### config.mk
export PLATFORM = asap7
export DESIGN_NAME = aes_block_serializer
export DESIGN_NICKNAME = d
export VERILOG_FILES = /design/src/rtl/aes_pkg.sv /design/src/rtl/aes_block_serializer.sv
export SDC_FILE = /design/constraint.sdc
export NUM_CORES = 1
export LEC_CHECK = 0
export BUFFER_PORTS_ARGS = -buffer_cell BUFx4_ASAP7_75t_R
export CAP_MARGIN = 0
export CORE_ASPECT_RATIO = 1.75
export CORE_MARGIN = 1
export CORE_UTILIZATION = 40
export CORNER = TC
export CTS_BUF_LIST = BUFx8_ASAP7_75t_R BUFx16f_ASAP7_75t_R
export CTS_CLUSTER_SIZE = 14
export DETAILED_ROUTE_END_ITERATION = 7
export GPL_TIMING_DRIVEN = 0
export HOLD_SLACK_MARGIN = 12.0
export PLACE_DENSITY = 0.65
export SLEW_MARGIN = 10
export SYNTH_ARGS = -nofsm -noshare
export SYNTH_HDL_FRONTEND = slang
export SYNTH_SLANG_ARGS = --single-unit
### constraint.sdc
# times in ps, capacitances in fF
create_clock -name clk -period 250 [get_ports clk]
set_input_delay 50 -clock clk [delete_from_list [all_inputs] [get_ports clk]]
set_output_delay 50 -clock clk [all_outputs]
set_load 0.5 [all_outputs]
### src/rtl/aes_pkg.sv
// Shared AES widths and byte-index type for the block/byte converters.
package aes_pkg;

  localparam int AES_BLK_W   = 128;
  localparam int AES_BYT_W   = 8;
  localparam int AES_NUM_BYT = 16;
  localparam int AES_IDX_W   = 4;

  // Byte index k = {col[1:0], row[1:0]} within an AES state block.
  typedef logic [AES_IDX_W-1:0] aes_byt_idx_t;

  // Serializer control states.
  typedef enum logic [0:0] {
    IDLE = 1'b0,
    SEND = 1'b1
  } aes_ser_state_e;

  localparam aes_byt_idx_t AES_LAST_IDX = aes_byt_idx_t'(AES_NUM_BYT - 1);

endpackage : aes_pkg

### src/rtl/aes_block_serializer.sv
// AES block serializer: accepts a 128-bit state block and streams it out
// one byte per handshake, byte k=0 (MSB byte) first through k=15.
// Optional macro AES_SER_DBUF_EN adds a one-block holding buffer so that
// back-to-back blocks stream with no idle cycle between them.
module aes_block_serializer
  import aes_pkg::*;
(
  input  logic                 clk,
  input  logic                 rst,
  input  logic [AES_BLK_W-1:0] blk_in,
  input  logic                 blk_valid,
  output logic                 blk_ready,
  output logic [AES_BYT_W-1:0] byt_out,
  output logic                 byt_valid,
  input  logic                 byt_ready,
  output logic [AES_IDX_W-1:0] byt_idx,
  output logic                 byt_last,
  output logic                 busy
);

  aes_ser_state_e       state_q, state_d;
  logic [AES_BLK_W-1:0] sh_q, sh_d;
  aes_byt_idx_t         cnt_q, cnt_d;
  logic                 vld_q, vld_d;
  logic                 last_q, last_d;

  logic                 blk_acc_s;
  logic                 byt_acc_s;
  aes_byt_idx_t         cnt_inc_s;

`ifdef AES_SER_DBUF_EN
  logic [AES_BLK_W-1:0] buf_q, buf_d;
  logic                 buf_v_q, buf_v_d;

  // The buffer is the only thing that can refuse a block.
  assign blk_ready = ~buf_v_q;
  assign busy      = (state_q == SEND) | buf_v_q;
`else
  // Without a buffer a block can only be taken while nothing is streaming.
  assign blk_ready = (state_q == IDLE);
  assign busy      = (state_q == SEND);
`endif

  assign blk_acc_s = blk_valid & blk_ready;
  assign byt_acc_s = vld_q & byt_ready;
  assign cnt_inc_s = cnt_q + 4'd1;

  // Outputs come straight from registers so they hold steady under backpressure.
  assign byt_out   = sh_q[AES_BLK_W-1 -: AES_BYT_W];
  assign byt_idx   = cnt_q;
  assign byt_valid = vld_q;
  assign byt_last  = last_q;

  // Next-state logic: load, shift, end of block and (optionally) buffering.
  always_comb begin
    state_d = state_q;
    sh_d    = sh_q;
    cnt_d   = cnt_q;
    vld_d   = vld_q;
    last_d  = last_q;
`ifdef AES_SER_DBUF_EN
    buf_d   = buf_q;
    buf_v_d = buf_v_q;
`endif

    case (state_q)
      IDLE: begin
        if (blk_acc_s) begin
          state_d = SEND;
          sh_d    = blk_in;
          cnt_d   = 4'd0;
          vld_d   = 1'b1;
          last_d  = 1'b0;
        end else begin
          state_d = IDLE;
        end
      end

      SEND: begin
        if (byt_acc_s) begin
          if (cnt_q == AES_LAST_IDX) begin
`ifdef AES_SER_DBUF_EN
            // Chain the next block in directly so byte 0 follows with no bubble.
            if (buf_v_q) begin
              state_d = SEND;
              sh_d    = buf_q;
              cnt_d   = 4'd0;
              vld_d   = 1'b1;
              last_d  = 1'b0;
              buf_v_d = 1'b0;
            end else if (blk_acc_s) begin
              state_d = SEND;
              sh_d    = blk_in;
              cnt_d   = 4'd0;
              vld_d   = 1'b1;
              last_d  = 1'b0;
            end else begin
              state_d = IDLE;
              sh_d    = '0;
              cnt_d   = 4'd0;
              vld_d   = 1'b0;
              last_d  = 1'b0;
            end
`else
            state_d = IDLE;
            sh_d    = '0;
            cnt_d   = 4'd0;
            vld_d   = 1'b0;
            last_d  = 1'b0;
`endif
          end else begin
            sh_d   = {sh_q[AES_BLK_W-AES_BYT_W-1:0], 8'h00};
            cnt_d  = cnt_inc_s;
            last_d = (cnt_inc_s == AES_LAST_IDX);
`ifdef AES_SER_DBUF_EN
            if (blk_acc_s) begin
              buf_d   = blk_in;
              buf_v_d = 1'b1;
            end else begin
              buf_v_d = buf_v_q;
            end
`endif
          end
        end else begin
`ifdef AES_SER_DBUF_EN
          if (blk_acc_s) begin
            buf_d   = blk_in;
            buf_v_d = 1'b1;
          end else begin
            buf_v_d = buf_v_q;
          end
`else
          state_d = SEND;
`endif
        end
      end

      default: begin
        state_d = IDLE;
        sh_d    = '0;
        cnt_d   = 4'd0;
        vld_d   = 1'b0;
        last_d  = 1'b0;
      end
    endcase
  end

  // State and datapath registers with synchronous reset that drops any block.
  always_ff @(posedge clk) begin
    if (rst) begin
      state_q <= IDLE;
      sh_q    <= '0;
      cnt_q   <= 4'd0;
      vld_q   <= 1'b0;
      last_q  <= 1'b0;
    end else begin
      state_q <= state_d;
      sh_q    <= sh_d;
      cnt_q   <= cnt_d;
      vld_q   <= vld_d;
      last_q  <= last_d;
    end
  end

`ifdef AES_SER_DBUF_EN
  // Holding buffer for a block accepted while the previous one streams.
  always_ff @(posedge clk) begin
    if (rst) begin
      buf_q   <= '0;
      buf_v_q <= 1'b0;
    end else begin
      buf_q   <= buf_d;
      buf_v_q <= buf_v_d;
    end
  end
`endif

endmodule : aes_block_serializer

# ---- Yosys cells after proc, flatten, opt, wreduce, memory -nomap -nowiden
# Cells that the tools add are included.
dict set report totals {
  regBits 135
  latchBits 0
  ram_bits 0
  romBits 0
  in_bits 132
  wordCells 36
  mem_count 0
}
dict set report op_classes {
  addsub 1
  multipliers 0
  div_mod_pow 0
  order_cmp 0
  n_eq_ne 5
  n_shift 0
  mux 20
  bitwise_logic 3
  reduce_logical 2
}
# op count
set op_table {}
lappend op_table {{$mux W128} 3}
lappend op_table {{$pmux W128 S2} 1}
lappend op_table {{$mux W4} 3}
lappend op_table {{$mux W1} 9}
lappend op_table {{$eq A4 B4 Y1 const B} 2}
lappend op_table {{$pmux W4 S2} 1}
lappend op_table {{$ne A2 B1 Y1 const B} 3}
lappend op_table {{$pmux W1 S2} 3}
lappend op_table {{$add A4 B1 Y4 const B} 1}
lappend op_table {{$reduce_and A3 Y1} 1}
lappend op_table {{$and A1 B1 Y1} 2}
lappend op_table {{$reduce_and A2 Y1} 1}
lappend op_table {{$not A1 Y1} 1}

# ---- Logic depth before layout (Yosys ltp)
# Gate-level depths: netlist (run 1).
dict set report logic_depth {
  ltp_word 5
  ltp_mapped 7
  depth_no_buf 4
}

# ---- Least setup slack after synthesis (run 1)
# Ideal clock, no wire load.
dict set report synth_path {
  kind {register -> register}
  from {register cnt_q[0] (netlist: byt_idx[0])}
  to {register sh_q[55]}
  arrival_ps 246.5
  slack_ps -3.2
  path_stages_with_launch 7
  n_path_buf 2
  cell_sequence {DFFHQNx1 OR4x1 AND2x4 BUFx12f BUFx6f AO221x1 OA211x2}
}
dict set report synth_between {
  elab_chain_cells 4
}
# item line
set synth_rtl {}
lappend synth_rtl {{from (decl)} aes_block_serializer.sv:23} ;# aes_byt_idx_t cnt_q, cnt_d;
lappend synth_rtl {{from (signal assigned)} aes_block_serializer.sv:159} ;# cnt_q <= cnt_d;
lappend synth_rtl {{$eq A4 B4 Y1} aes_block_serializer.sv:81} ;# if (cnt_q == AES_LAST_IDX) begin
lappend synth_rtl {{$mux W128} aes_block_serializer.sv:81}
lappend synth_rtl {{$mux W128} aes_block_serializer.sv:80} ;# if (byt_acc_s) begin
lappend synth_rtl {{$pmux W128 S2} aes_block_serializer.sv:66} ;# case (state_q)
lappend synth_rtl {{to (signal assigned)} aes_block_serializer.sv:152} ;# sh_q <= '0;
lappend synth_rtl {{to (signal assigned)} aes_block_serializer.sv:158} ;# sh_q <= sh_d;
lappend synth_rtl {{to (decl)} aes_block_serializer.sv:22} ;# logic [AES_BLK_W-1:0] sh_q, sh_d;
# Every way passes these cells. The select of a mux whose other input is x is not followed.
# A chain may end at the register's enable or synchronous reset.

# ---- Worst setup path after layout (run 1)
dict set report layout_path {
  from {register state_q (netlist: busy)}
  to {register sh_q[66]}
}
dict set report layout_between {
  elab_chain_cells 4
}
# item line
set layout_rtl {}
lappend layout_rtl {{from (decl)} aes_block_serializer.sv:21} ;# aes_ser_state_e state_q, state_d;
lappend layout_rtl {{from (signal assigned)} aes_block_serializer.sv:157} ;# state_q <= state_d;
lappend layout_rtl {{$not A1 Y1} --}
lappend layout_rtl {{$and A1 B1 Y1} aes_block_serializer.sv:44} ;# assign blk_acc_s = blk_valid & blk_ready;
lappend layout_rtl {{$ne A2 B1 Y1 (no line)} --}
lappend layout_rtl {{$reduce_and A2 Y1 (no line)} --}
# Several ways; a longest one is shown, not always the timed one.

==> impl_results.md, run 1 <==
- Status: finished, violations left
- Failing checks: negative setup slack
- Clk Latency, worst-skew pair: between 70 and 80 ps
- Worst-Margin Slew: 61.0 ps
- Worst-path clk slew: between 10 and 15 ps
- Critical path class: register to register
- Layout cell share with drive strength beyond 1: about half
- Iter 0 DRT Violations: 360
- GR Util All Layers: under 10%
- Die width: about 13 microns
- Hold path depth: 3
- Setup ws final: -10.5 ps
- Part of the Yosys area used for sequential elements: between 40% and 50%
- Ys Warns: 1
- RSZ-0062 raised after global routing: true
- Reg-to-reg setup timing slack: -10 ps
- Syn Inst Count: approximately 650
- N_diodes: 0
- Setup tns final: -603 ps
- Startpoint types: register
- Final net count: between 900 and 1000
- Ranking of synthesized cells by area: DFFHQNx1 (44%), AO221x1 (18%), OA211x2 (14%)
- DP Area: between 100 and 150 sq um
- Sequential group share of total power: about two fifths
- Number of global-route vias before repair: ~7000
- Chip Height: ~22 microns
- Placed Instances: about 940
- Rows: 73
- Data arrival, critical path: around 330 ps
- Peak VDD IR: 10.7 mV
- Placer Congestion: 0.546
- Min-delay worst type: input port to register
- CP required: 318 ps
- CTS Sinks: roughly 140
- Minimum clock period: approximately 260 ps
- Hold slack: 21.6 ps
- Synth Flop Type: DFFHQNx1
- Clk root buf: BUFx8
- Post-synth top area share: a little over two fifths
- R2R depth: 7
- CTS tree: built
- Post-Route WL: ~2400 microns
- Final HPWL DP: approximately 1800 microns
- Design Power: between 1.5 and 2 mW
- Max-slew violation count: 0
- Clk pwr share: a little over two fifths
- Syn_area_per_cell: ~0.14 sq um
- Wire length per cell: between 2 and 2.5 microns
- Fin area: roughly 120 sq um
- Asr flop ratio synth: 0%
- I/O Buffers: 146
- Die ar.: between 200 and 300 sq um
- R2R Path Start: busy
- Final period util: 104%
- # setup viols final: 100
- Drt pass-1 iters: 4
- DR vias/cell: roughly 7.3
- Hold path startpoint: blk_in[2]
- # fillers: roughly 1100
- First-pass GRT wire length: 3570 microns
- Top Ports: roughly 150
- Post-synth cell types: 28
- Via count: 7265
- Post-Layout Cell Count: between 900 and 1000
- Gr ovfl total: 0
- Reg2reg end: sh_q[66]
- DRT antenna net count: 0
- Netlist Area Pre-Place: 89.9 sq um
- Post-synth top area cell: DFFHQNx1
- Final Hold Viols: 0
- Area Overhead vs Synth: 33.4%
- H-tree Lvls: 4
- DRC violations left: 0
- Rel. slew slack: ~81%
- Num CTS Buffers: 17
- Peak Freq: 3.84 GHz
- Setup WS pre-CTS: -38.1 ps
- Leakage: 111 nW
- Fin util: between 50 and 60%
- CTS max path bufs: 2
- Power share of the combinational group: roughly a fifth
- Hold endpoint: sh_q[2]
- FF+latch count, synth: about 140
- Starting density of the core: 40.4%
- Max cap viols: 0
- Sw Share: about a quarter
- Syn_nets: 779
- CP endpoint kind: register
- Pin count of the biggest net entering global routing: 17
- Clk_skew: between 5 and 6 ps
- PD cells: ~16000 nW/um^2
- Max FO, Critical Path: 10
- Switch Pwr: about 0.43 mW
- Core footprint: 222 sq um
- Internal: approximately 1.4 mW
## cells by family (layout without fill, tap and decap cells)
group / Yosys count / in the layout / synth area share (%)
AO/OA/AOI/OAI: 262 / 262 / 37.5
buffers and inverters: 216 / 412 / 15.2
flip-flops: 135 / 135 / 43.8
AND/OR/NAND/NOR: 34 / 34 / 3.50
## placed cells by master, fill, tap and decap left out, types with 3 or more instances in the layout
| cell | count |
|---|---|
| OR3x1 | 3 |
| AND2x2 | 19 |
| NOR2x1 | 3 |
| OA21x2 | 17 |
| BUFx2 | 46 |
| BUFx16f | 16 |
| BUFx8 | 4 |
| INVx3 | 3 |
| BUFx3 | 22 |
| AO221x1 | 108 |
| DFFHQNx1 | 135 |
| BUFx6f | 9 |
| AO32x1 | 19 |
| BUFx12f | 20 |
| OA211x2 | 109 |
| INVx1 | 140 |
| BUFx4 | 145 |
| INVx2 | 5 |
## per-layer routing
metal / up-vias / part of all wire [%] / GRT usage [%] / wire [microns]
M6: 0 / 0 / 0 / 0
M1: 2747 / - / - / -
M2: 3878 / 33 / 18.5 / 769
M5: 0 / 4.8 / 3.39 / 113
M4: 113 / 8.8 / 3.26 / 207
M7: - / 0 / 0 / 0
M3: 527 / 54 / 22.1 / 1270
## power by group through the flow
| stage | clock [mW] | combinational [mW] | sequential, mW |
|---|---|---|---|
| 4_1_cts | 0.780 | 0.338 | 0.736 |
| 3_3_place_gp | 0 | 0.316 | 0.752 |
| 3_5_place_dp | 0 | 0.319 | 0.752 |
| 5_1_grt | 0.801 | 0.366 | 0.738 |
| 2_1_floorplan | 0 | 0.221 | 0.750 |
| 6_report | 0.773 | 0.350 | 0.736 |
## cell type report
| cell class | instances | area [sq um] | area share [%] |
|---|---|---|---|
| Sequential cell | 135 | 39.4 | 32.8 |
| Multi-Input combinational cell | 296 | 36.9 | 30.8 |
| Timing Repair Buffer | 167 | 17.0 | 14.2 |
| Buffer | 77 | 9.89 | 8.25 |
| Inverter | 137 | 6.08 | 5.07 |
| Clock buffer | 20 | 5.83 | 4.86 |
| Tap cell | 146 | 4.26 | 3.55 |
| Clock inverter | 11 | 0.554 | 0.462 |
## state kept, by name, summed over array words and instances, names as in the netlist
| signal | count |
|---|---|
| busy | 1 |
| byt_idx | 4 |
| byt_last | 1 |
| byt_valid | 1 |
| sh_q | 128 |
## Yosys cell counts, types with 2 or more instances
cell type and n:
AND2x2 19, AO21x1 2, AO221x1 108, AO32x1 19, AOI21x1 2, BUFx12f 8
BUFx2 63, BUFx3 3, BUFx4f 2, BUFx6f 3, DFFHQNx1 135, INVx1 136
NAND2x1 3, NOR2x1 3, OA211x2 109, OA21x2 17, OR3x1 3, OR4x1 2
## worst max-delay path by stage
| stage | to | slack [ps] | from |
|---|---|---|---|
| after floorplan | sh_q[55] | -3 | byt_idx[1] |
| after global placement | sh_q[57] | -38 | byt_ready |
| after detailed placement | sh_q[120] | -38 | byt_ready |
| after CTS | sh_q[40] | -9 | byt_idx[3] |
| after global routing | sh_q[125] | -17 | busy |
| final | sh_q[66] | -10 | busy |
## what timing repair did
action	4_1_cts	5_1_grt
resized for setup	54	18
cloned	2	3
pin swaps	4	8
hold buffers	2	0
hold endpoints to repair	4	0
setup endpoints to repair	133	132
setup buffers	8	6
## worst max-delay path, stage by stage (launching register included)
cell	delay, ps
DFFHQNx1	57
BUFx6f	25
NAND2x2	9
OA31x2	35
BUFx6f	28
BUFx12f	23
AO221x1	32
OA211x2	36
Power figures use the tool's default switching activity.
==> run 2: changes to the inputs <==
--- a/config.mk
+++ b/config.mk
@@ -5,6 +5,7 @@
 export SDC_FILE = /design/constraint.sdc
 export NUM_CORES = 1
 export LEC_CHECK = 0
+export ABC_AREA = 1
 export BUFFER_PORTS_ARGS = -buffer_cell BUFx4_ASAP7_75t_R
 export CAP_MARGIN = 0
 export CORE_ASPECT_RATIO = 1.75
@@ -16,7 +17,6 @@
 export DETAILED_ROUTE_END_ITERATION = 7
 export GPL_TIMING_DRIVEN = 0
 export HOLD_SLACK_MARGIN = 12.0
-export PLACE_DENSITY = 0.65
 export SLEW_MARGIN = 10
 export SYNTH_ARGS = -nofsm -noshare
 export SYNTH_HDL_FRONTEND = slang
==> run 2 against run 1 <==
Compared with the run above: the flow now finishes without violations; critical path type is now register to primary output; largest power group unchanged; maximum frequency increased by 5.3%; flip-flop and latch count unchanged; register-to-register slack improved by 16 ps; final cell count increased by 39%.
==> impl_results.md, run 2 <==
- Worst-Margin Slew: between 70 and 80 ps
- Ys Warns: 1
- Min-delay worst type: input port to register
- Layout cell share with drive strength beyond 1: 33.6%
- Synth cell count leaders: OAI21x1 (205), AOI21x1 (177), NAND2x1 (142), INVx1 (136), DFFHQNx1 (135)
- CP endpoint kind: primary output
- Setup WS pre-CTS: -23.6 ps
- Die ar.: 355 sq um
- Part of the Yosys area used for sequential elements: between 30% and 40%
- Peak VDD IR: between 5 and 6 mV
- CTS max path bufs: 2
- Setup ws final: around 2.6 ps
- Max reg flops: 128
- Data arrival, critical path: about 200 ps
- Final HPWL DP: between 1500 and 2000 microns
- Commonest cells after routing, fill and taps aside: OAI21x1 (205), AOI21x1 (177), BUFx4 (148), BUFx2 (145), NAND2x1 (142)
- Clk_skew: a little over 7 ps
- Placer Congestion: between 0.5 and 0.6
- Post-route M2 wirelength: between 800 and 900 microns
- Post-Route WL: about 2500 microns
- Syn_area_per_cell: approximately 0.12 sq um
- Crit path largest cell delay: between 50 and 60 ps
- CP required: around 200 ps
- N_diodes: 0
- Starting density of the core: between 40% and 50%
- Max FO, Critical Path: 7
- Wire length per cell: 1.82 microns
- Syn Inst Count: 902
- Core footprint: approximately 280 sq um
- Reg-to-reg setup timing slack: approximately 5.3 ps
- M4 Wirelength: around 170 microns
- DR WL M3: roughly 1400 microns
- # fillers: between 1500 and 2000
- Iter 0 DRT Violations: 139
- Critical path class: register to primary output
- Slowest-stage cell, CP: DFFHQNx1
- Final net count: roughly 1300
- CTS Sinks: 135
- Post-synth top area share: between 30% and 40%
- Via count: around 8100
- I/O Buffers: around 150
- Max-slew violation count: 0
- First-pass GRT wire length: roughly 4000 microns
- Clk root buf: BUFx8
- Final Hold Viols: 0
- Peak Freq: around 4 GHz
- Synth Flop Type: DFFHQNx1
- Number of global-route vias before repair: between 8000 and 9000
- PD cells: ~13000 nW/um^2
- Chip Height: about 24 microns
- Area Overhead vs Synth: 33.8%
- Worst-path clk slew: 12 ps
- RSZ-0062 raised after global routing: true
- CTS tree: built
- Top Ports: around 150
- CP Cell Sequence: BUFx6f -> INVx3 -> BUFx4
- Leakage: ~130 nW
- DR vias/cell: slightly below 6
- Asr flop ratio synth: 0%
- Pin count of the biggest net entering global routing: 17
- Max cap viols: 0
- Commonest non-fill, non-tap cell in the layout: OAI21x1
- Ranking of synthesized cells by area: DFFHQNx1 (35%), OAI21x1 (21%), AOI21x1 (18%)
- Clk Latency, worst-skew pair: about 79 ps
- Setup tns final: 0 ps
- DRT antenna net count: 0
- Top delay family on crit path: buffers and inverters
- Rows: 81
- Post-synth top area cell: DFFHQNx1
- Final period util: 99.0%
- Drt pass-1 iters: 4
- # setup viols final: 0
- Startpoint types: register
- FF+latch count, synth: about 140
- Rel. slew slack: between 70% and 80%
- Gr ovfl total: 0
- Status: finished, final reports clean
- Netlist Area Pre-Place: about 110 sq um
- Cell with the most instances after synthesis: OAI21x1
- Minimum clock period: 247 ps
- Num CTS Buffers: 17
- CP Buf/Inv Count: 3
- DRC violations left: 0
- Syn_nets: a little over 1000
- GR Util All Layers: under 10%
- Die width: between 10 and 15 microns
- H-tree Lvls: 4
- Top reg by flops: sh_q
- Post-synth cell types: 21
[run 2: cell types whose count changed after synthesis, sizes merged, moves of 17 or more]
cell,change
OAI21,+204
OA211,-109
AOI21,+175
OA21,-17
AO32,-19
AO221,-109
NAND2,+141
[run 2: cells by family (layout without fill, tap and decap cells)]
group | after synthesis | in the layout | share of synthesized area (%)
AOI/OAI and AO/OA | 383 | 383 | 39.7
and+or+nand+nor | 165 | 165 | 13.2
DFF | 135 | 135 | 35.0
buffers and inverters | 219 | 534 | 12.2
[run 2: final timing paths]
kind / start / to / cells after the start
setup reg to reg: busy / sh_q[53] / 7
hold / removal: rst / sh_q[97] / 3
hold reg to reg: sh_q[93] / sh_q[101] / 3
setup / recovery: busy / busy / 3
[run 2: per-layer routing]
| metal | global-route usage (%) | up-vias | part of all wire, % |
|---|---|---|---|
| M1 | - | 3498 | - |
| M2 | 17.2 | 4272 | 35 |
| M3 | 19.7 | 251 | 54 |
| M4 | 3.02 | 77 | 6.6 |
| M5 | 3.68 | 0 | 4.3 |
| M6 | 0 | 0 | 0 |
| M7 | 0 | - | 0 |
[run 2: stage by stage]
step                      hold slack [ps]  power [mW]  instances  area (sq um)  util [%]
after floorplan                      58.5        1.07        902           112         -
after global placement               66.8        1.18       1210           132      47.8
after detailed placement             67.3        1.18       1210           132      47.8
after CTS                            12.1        2.02       1367           148      53.6
after global routing                 12.8        2.08       1379           150      54.5
final                                15.7        2.02       1379           150      54.5
[run 2: layout make-up]
class	instances	area [sq um]	area share, %
Multi-Input combinational cell	548	59.5	39.5
Sequential cell	135	39.4	26.2
Buffer	80	8.46	5.62
Timing Repair Buffer	284	25.6	17.0
Inverter	138	6.14	4.08
Clock buffer	21	6.01	3.99
Tap cell	162	4.72	3.14
Clock inverter	11	0.671	0.446
[run 2: power breakdown]
group,leakage (nW),switching (mW),internal [mW]
combinational,94.4,0.265,0.207
clock,9.99,0.291,0.515
sequential,30.5,0.0176,0.720
total,135,0.574,1.44
[run 2: worst register-to-register path, delay by kind of cell (launching register included)]
family / cells / stage delay, ps
buf+inv: 4 / 123
flops: 1 / 56
simple gates: 1 / 19
compound gates: 2 / 31
[run 2: timing repair]
action | in CTS | in global routing
hold endpoints to repair | 121 | 0
setup endpoints to repair | 75 | 99
pin swaps | 7 | 4
hold buffers | 118 | 0
setup buffers | 7 | 7
cloned | 0 | 6
resized for setup | 7 | 47
==> run 3: changes to the inputs <==
--- a/config.mk
+++ b/config.mk
@@ -5,8 +5,7 @@
 export SDC_FILE = /design/constraint.sdc
 export NUM_CORES = 1
 export LEC_CHECK = 0
-export ABC_AREA = 1
-export BUFFER_PORTS_ARGS = -buffer_cell BUFx4_ASAP7_75t_R
+export ABC_AREA = 0
 export CAP_MARGIN = 0
 export CORE_ASPECT_RATIO = 1.75
 export CORE_MARGIN = 1
@@ -15,6 +14,7 @@
 export CTS_BUF_LIST = BUFx8_ASAP7_75t_R BUFx16f_ASAP7_75t_R
 export CTS_CLUSTER_SIZE = 14
 export DETAILED_ROUTE_END_ITERATION = 7
+export DONT_BUFFER_PORTS = 1
 export GPL_TIMING_DRIVEN = 0
 export HOLD_SLACK_MARGIN = 12.0
 export SLEW_MARGIN = 10
==> run 3 against run 2 <==
Compared with the run above: the run now ends with negative setup slack unresolved; sequential share of layout area increased by 8.8 points; clock skew decreased by 1.1 ps; non-clock buffer count decreased by 166; maximum frequency decreased by 6.5%; design area decreased by 25%; via count decreased by 13%; critical path type is now register to register.
==> impl_results.md, run 3 (same netlist as run 1, synthesis figures left out) <==
- Status: finished, violations left
- Failing checks: negative setup slack
- RSZ-0062 raised after global routing: true
- Die ar.: 291 sq um
- I/O Buffers: 0
- Max-slew violation count: 0
- Peak VDD IR: ~12 mV
- Layout cell share with drive strength beyond 1: 47.9%
- Max FO, Critical Path: 7
- Post-route M2 wirelength: 794 microns
- Final HPWL DP: between 1500 and 2000 microns
- M4 Wirelength: around 230 microns
- Clk Latency, worst-skew pair: just under 80 ps
- Pin count of the biggest net entering global routing: 17
- Worst-Margin Slew: ~62 ps
- Via count: between 7000 and 8000
- Crit path largest cell delay: about 60 ps
- Die width: roughly 13 microns
- CTS Sinks: between 100 and 150
- Starting density of the core: around 40%
- # setup viols final: around 120
- Top reg by flops: sh_q
- N_diodes: 0
- Setup ws final: -14.5 ps
- CP required: between 300 and 400 ps
- Gr ovfl total: 0
- Area Overhead vs Synth: 25.1%
- Leakage: roughly 100 nW
- Final Hold Viols: 0
- CP endpoint kind: register
- Min-delay worst type: input port to register
- DRT antenna net count: 0
- Commonest non-fill, non-tap cell in the layout: BUFx2
- First-pass GRT wire length: 3570 microns
- Data arrival, critical path: roughly 330 ps
- Setup WS pre-CTS: -30.9 ps
- PD cells: 16600 nW/um^2
- Rows: 73
- Slowest-stage cell, CP: DFFHQNx1
- Critical path class: register to register
- Register area: about 39 sq um
- Design Power: about 1.9 mW
- Top Ports: between 100 and 150
- H-tree Lvls: 4
- Area of the multi-input gates: between 30 and 40 sq um
- Setup tns final: -986 ps
- Wire length per cell: 2.56 microns
- Post-Route WL: approximately 2400 microns
- Top delay family on crit path: compound AO/OA/AOI/OAI gates
- Number of global-route vias before repair: about 6700
- DR WL M3: between 1000 and 1500 microns
- GR Util All Layers: 9.94%
- DRC violations left: 0
- Clk_skew: roughly 6 ps
- Core footprint: between 200 and 250 sq um
- Max cap viols: 0
- Commonest cells after routing, fill and taps aside: BUFx2 (147), INVx1 (138), DFFHQNx1 (135), OA211x2 (109), AO221x1 (108)
- Peak Freq: about 3.8 GHz
- Drt pass-1 iters: 4
- Placer Congestion: ~0.58
- Worst-path clk slew: 12 ps
- Final net count: a little over 900
- Max reg flops: ~130
- DR vias/cell: between 7 and 8
- Hold slack: approximately 15 ps
- Final period util: 106%
- Startpoint types: register
- CP Cell Sequence: BUFx6f -> NAND2x2 -> OA31x2 -> BUFx6f -> BUFx4f -> AO221x1 -> OA211x2
- Chip Height: 21.8 microns
- Rel. slew slack: about four fifths
- Minimum clock period: approximately 260 ps
- CTS max path bufs: 2
- CP Buf/Inv Count: 3
- Clk root buf: BUFx8
- Crit-path most repeated cell: BUFx6f
- Iter 0 DRT Violations: 319
- Num CTS Buffers: 17
- CTS tree: built
- # fillers: between 1000 and 1500
==> run 3: changes by cell type in the layout (fill, tap and decap cells not counted), moves of 19 or more <==
cell,previous run,this run
OA211x2,0,109
NAND2x1,142,2
AO221x1,0,108
BUFx4,148,0
AO32x1,0,19
AOI21x1,177,2
BUFx3,47,11
OAI21x1,205,1
==> run 3: layout make-up <==
| cell class | instances | area share, % |
|---|---|---|
| flip-flops and latches | 135 | 35.0 |
| multi-input cells | 296 | 32.8 |
| plain buffers | 79 | 8.76 |
| repair buffers | 119 | 8.21 |
| clock buffers | 22 | 5.50 |
| inverters | 137 | 5.34 |
| well taps | 146 | 3.79 |
| clock inverters | 10 | 0.557 |
==> run 3: where the power goes <==
part	leakage [nW]	switching, mW	total, mW	internal, mW
Combinational	59.2	0.142	0.312	0.170
Clock	10.2	0.291	0.818	0.528
Sequential	30.5	0.0161	0.736	0.720
Total	99.9	0.448	1.87	1.42
==> run 3: path summary, 6_finish.rpt <==
check	startpoint	depth (start not counted)	slack [ps]	endpoint
worst min register to register	byt_last	3	75	byt_last
worst max-delay path	busy	7	-15	sh_q[73]
worst min-delay path	blk_in[6]	3	15	sh_q[6]
worst max register to register	busy	7	-15	sh_q[73]
==> run 3: metrics by stage <==
step | area [sq um] | instances | utilization, %
CTS | 110 | 928 | 49.5
finish | 112 | 944 | 50.6
detailed placement | 94.1 | 793 | 42.3
floorplan | 89.9 | 647 | -
global route | 112 | 944 | 50.6
global placement | 94.1 | 793 | 42.3
==> run 3: tightest hold or removal path, cell delays in order <==
cell and delay [ps]:
BUFx2 15, AO32x1 22, AND2x2 18
==> run 3: timing repair <==
item | in CTS | in global routing
pin swaps | 7 | 1
hold buffers | 93 | 11
gates resized for setup | 50 | 31
endpoints found under the hold margin | 94 | 11
gates cloned | 5 | 2
endpoints found under the setup margin | 130 | 131
setup buffers | 5 | 3
==> run 3: per-layer routing <==
layer,part of all wire (%),global-route usage (%),vias to the layer above
M1,-,-,2656
M4,9.5,3.97,111
M3,51,21.5,520
M6,0,0,0
M5,6.2,4.68,2
M2,33,18.3,3794
M7,0,0,-
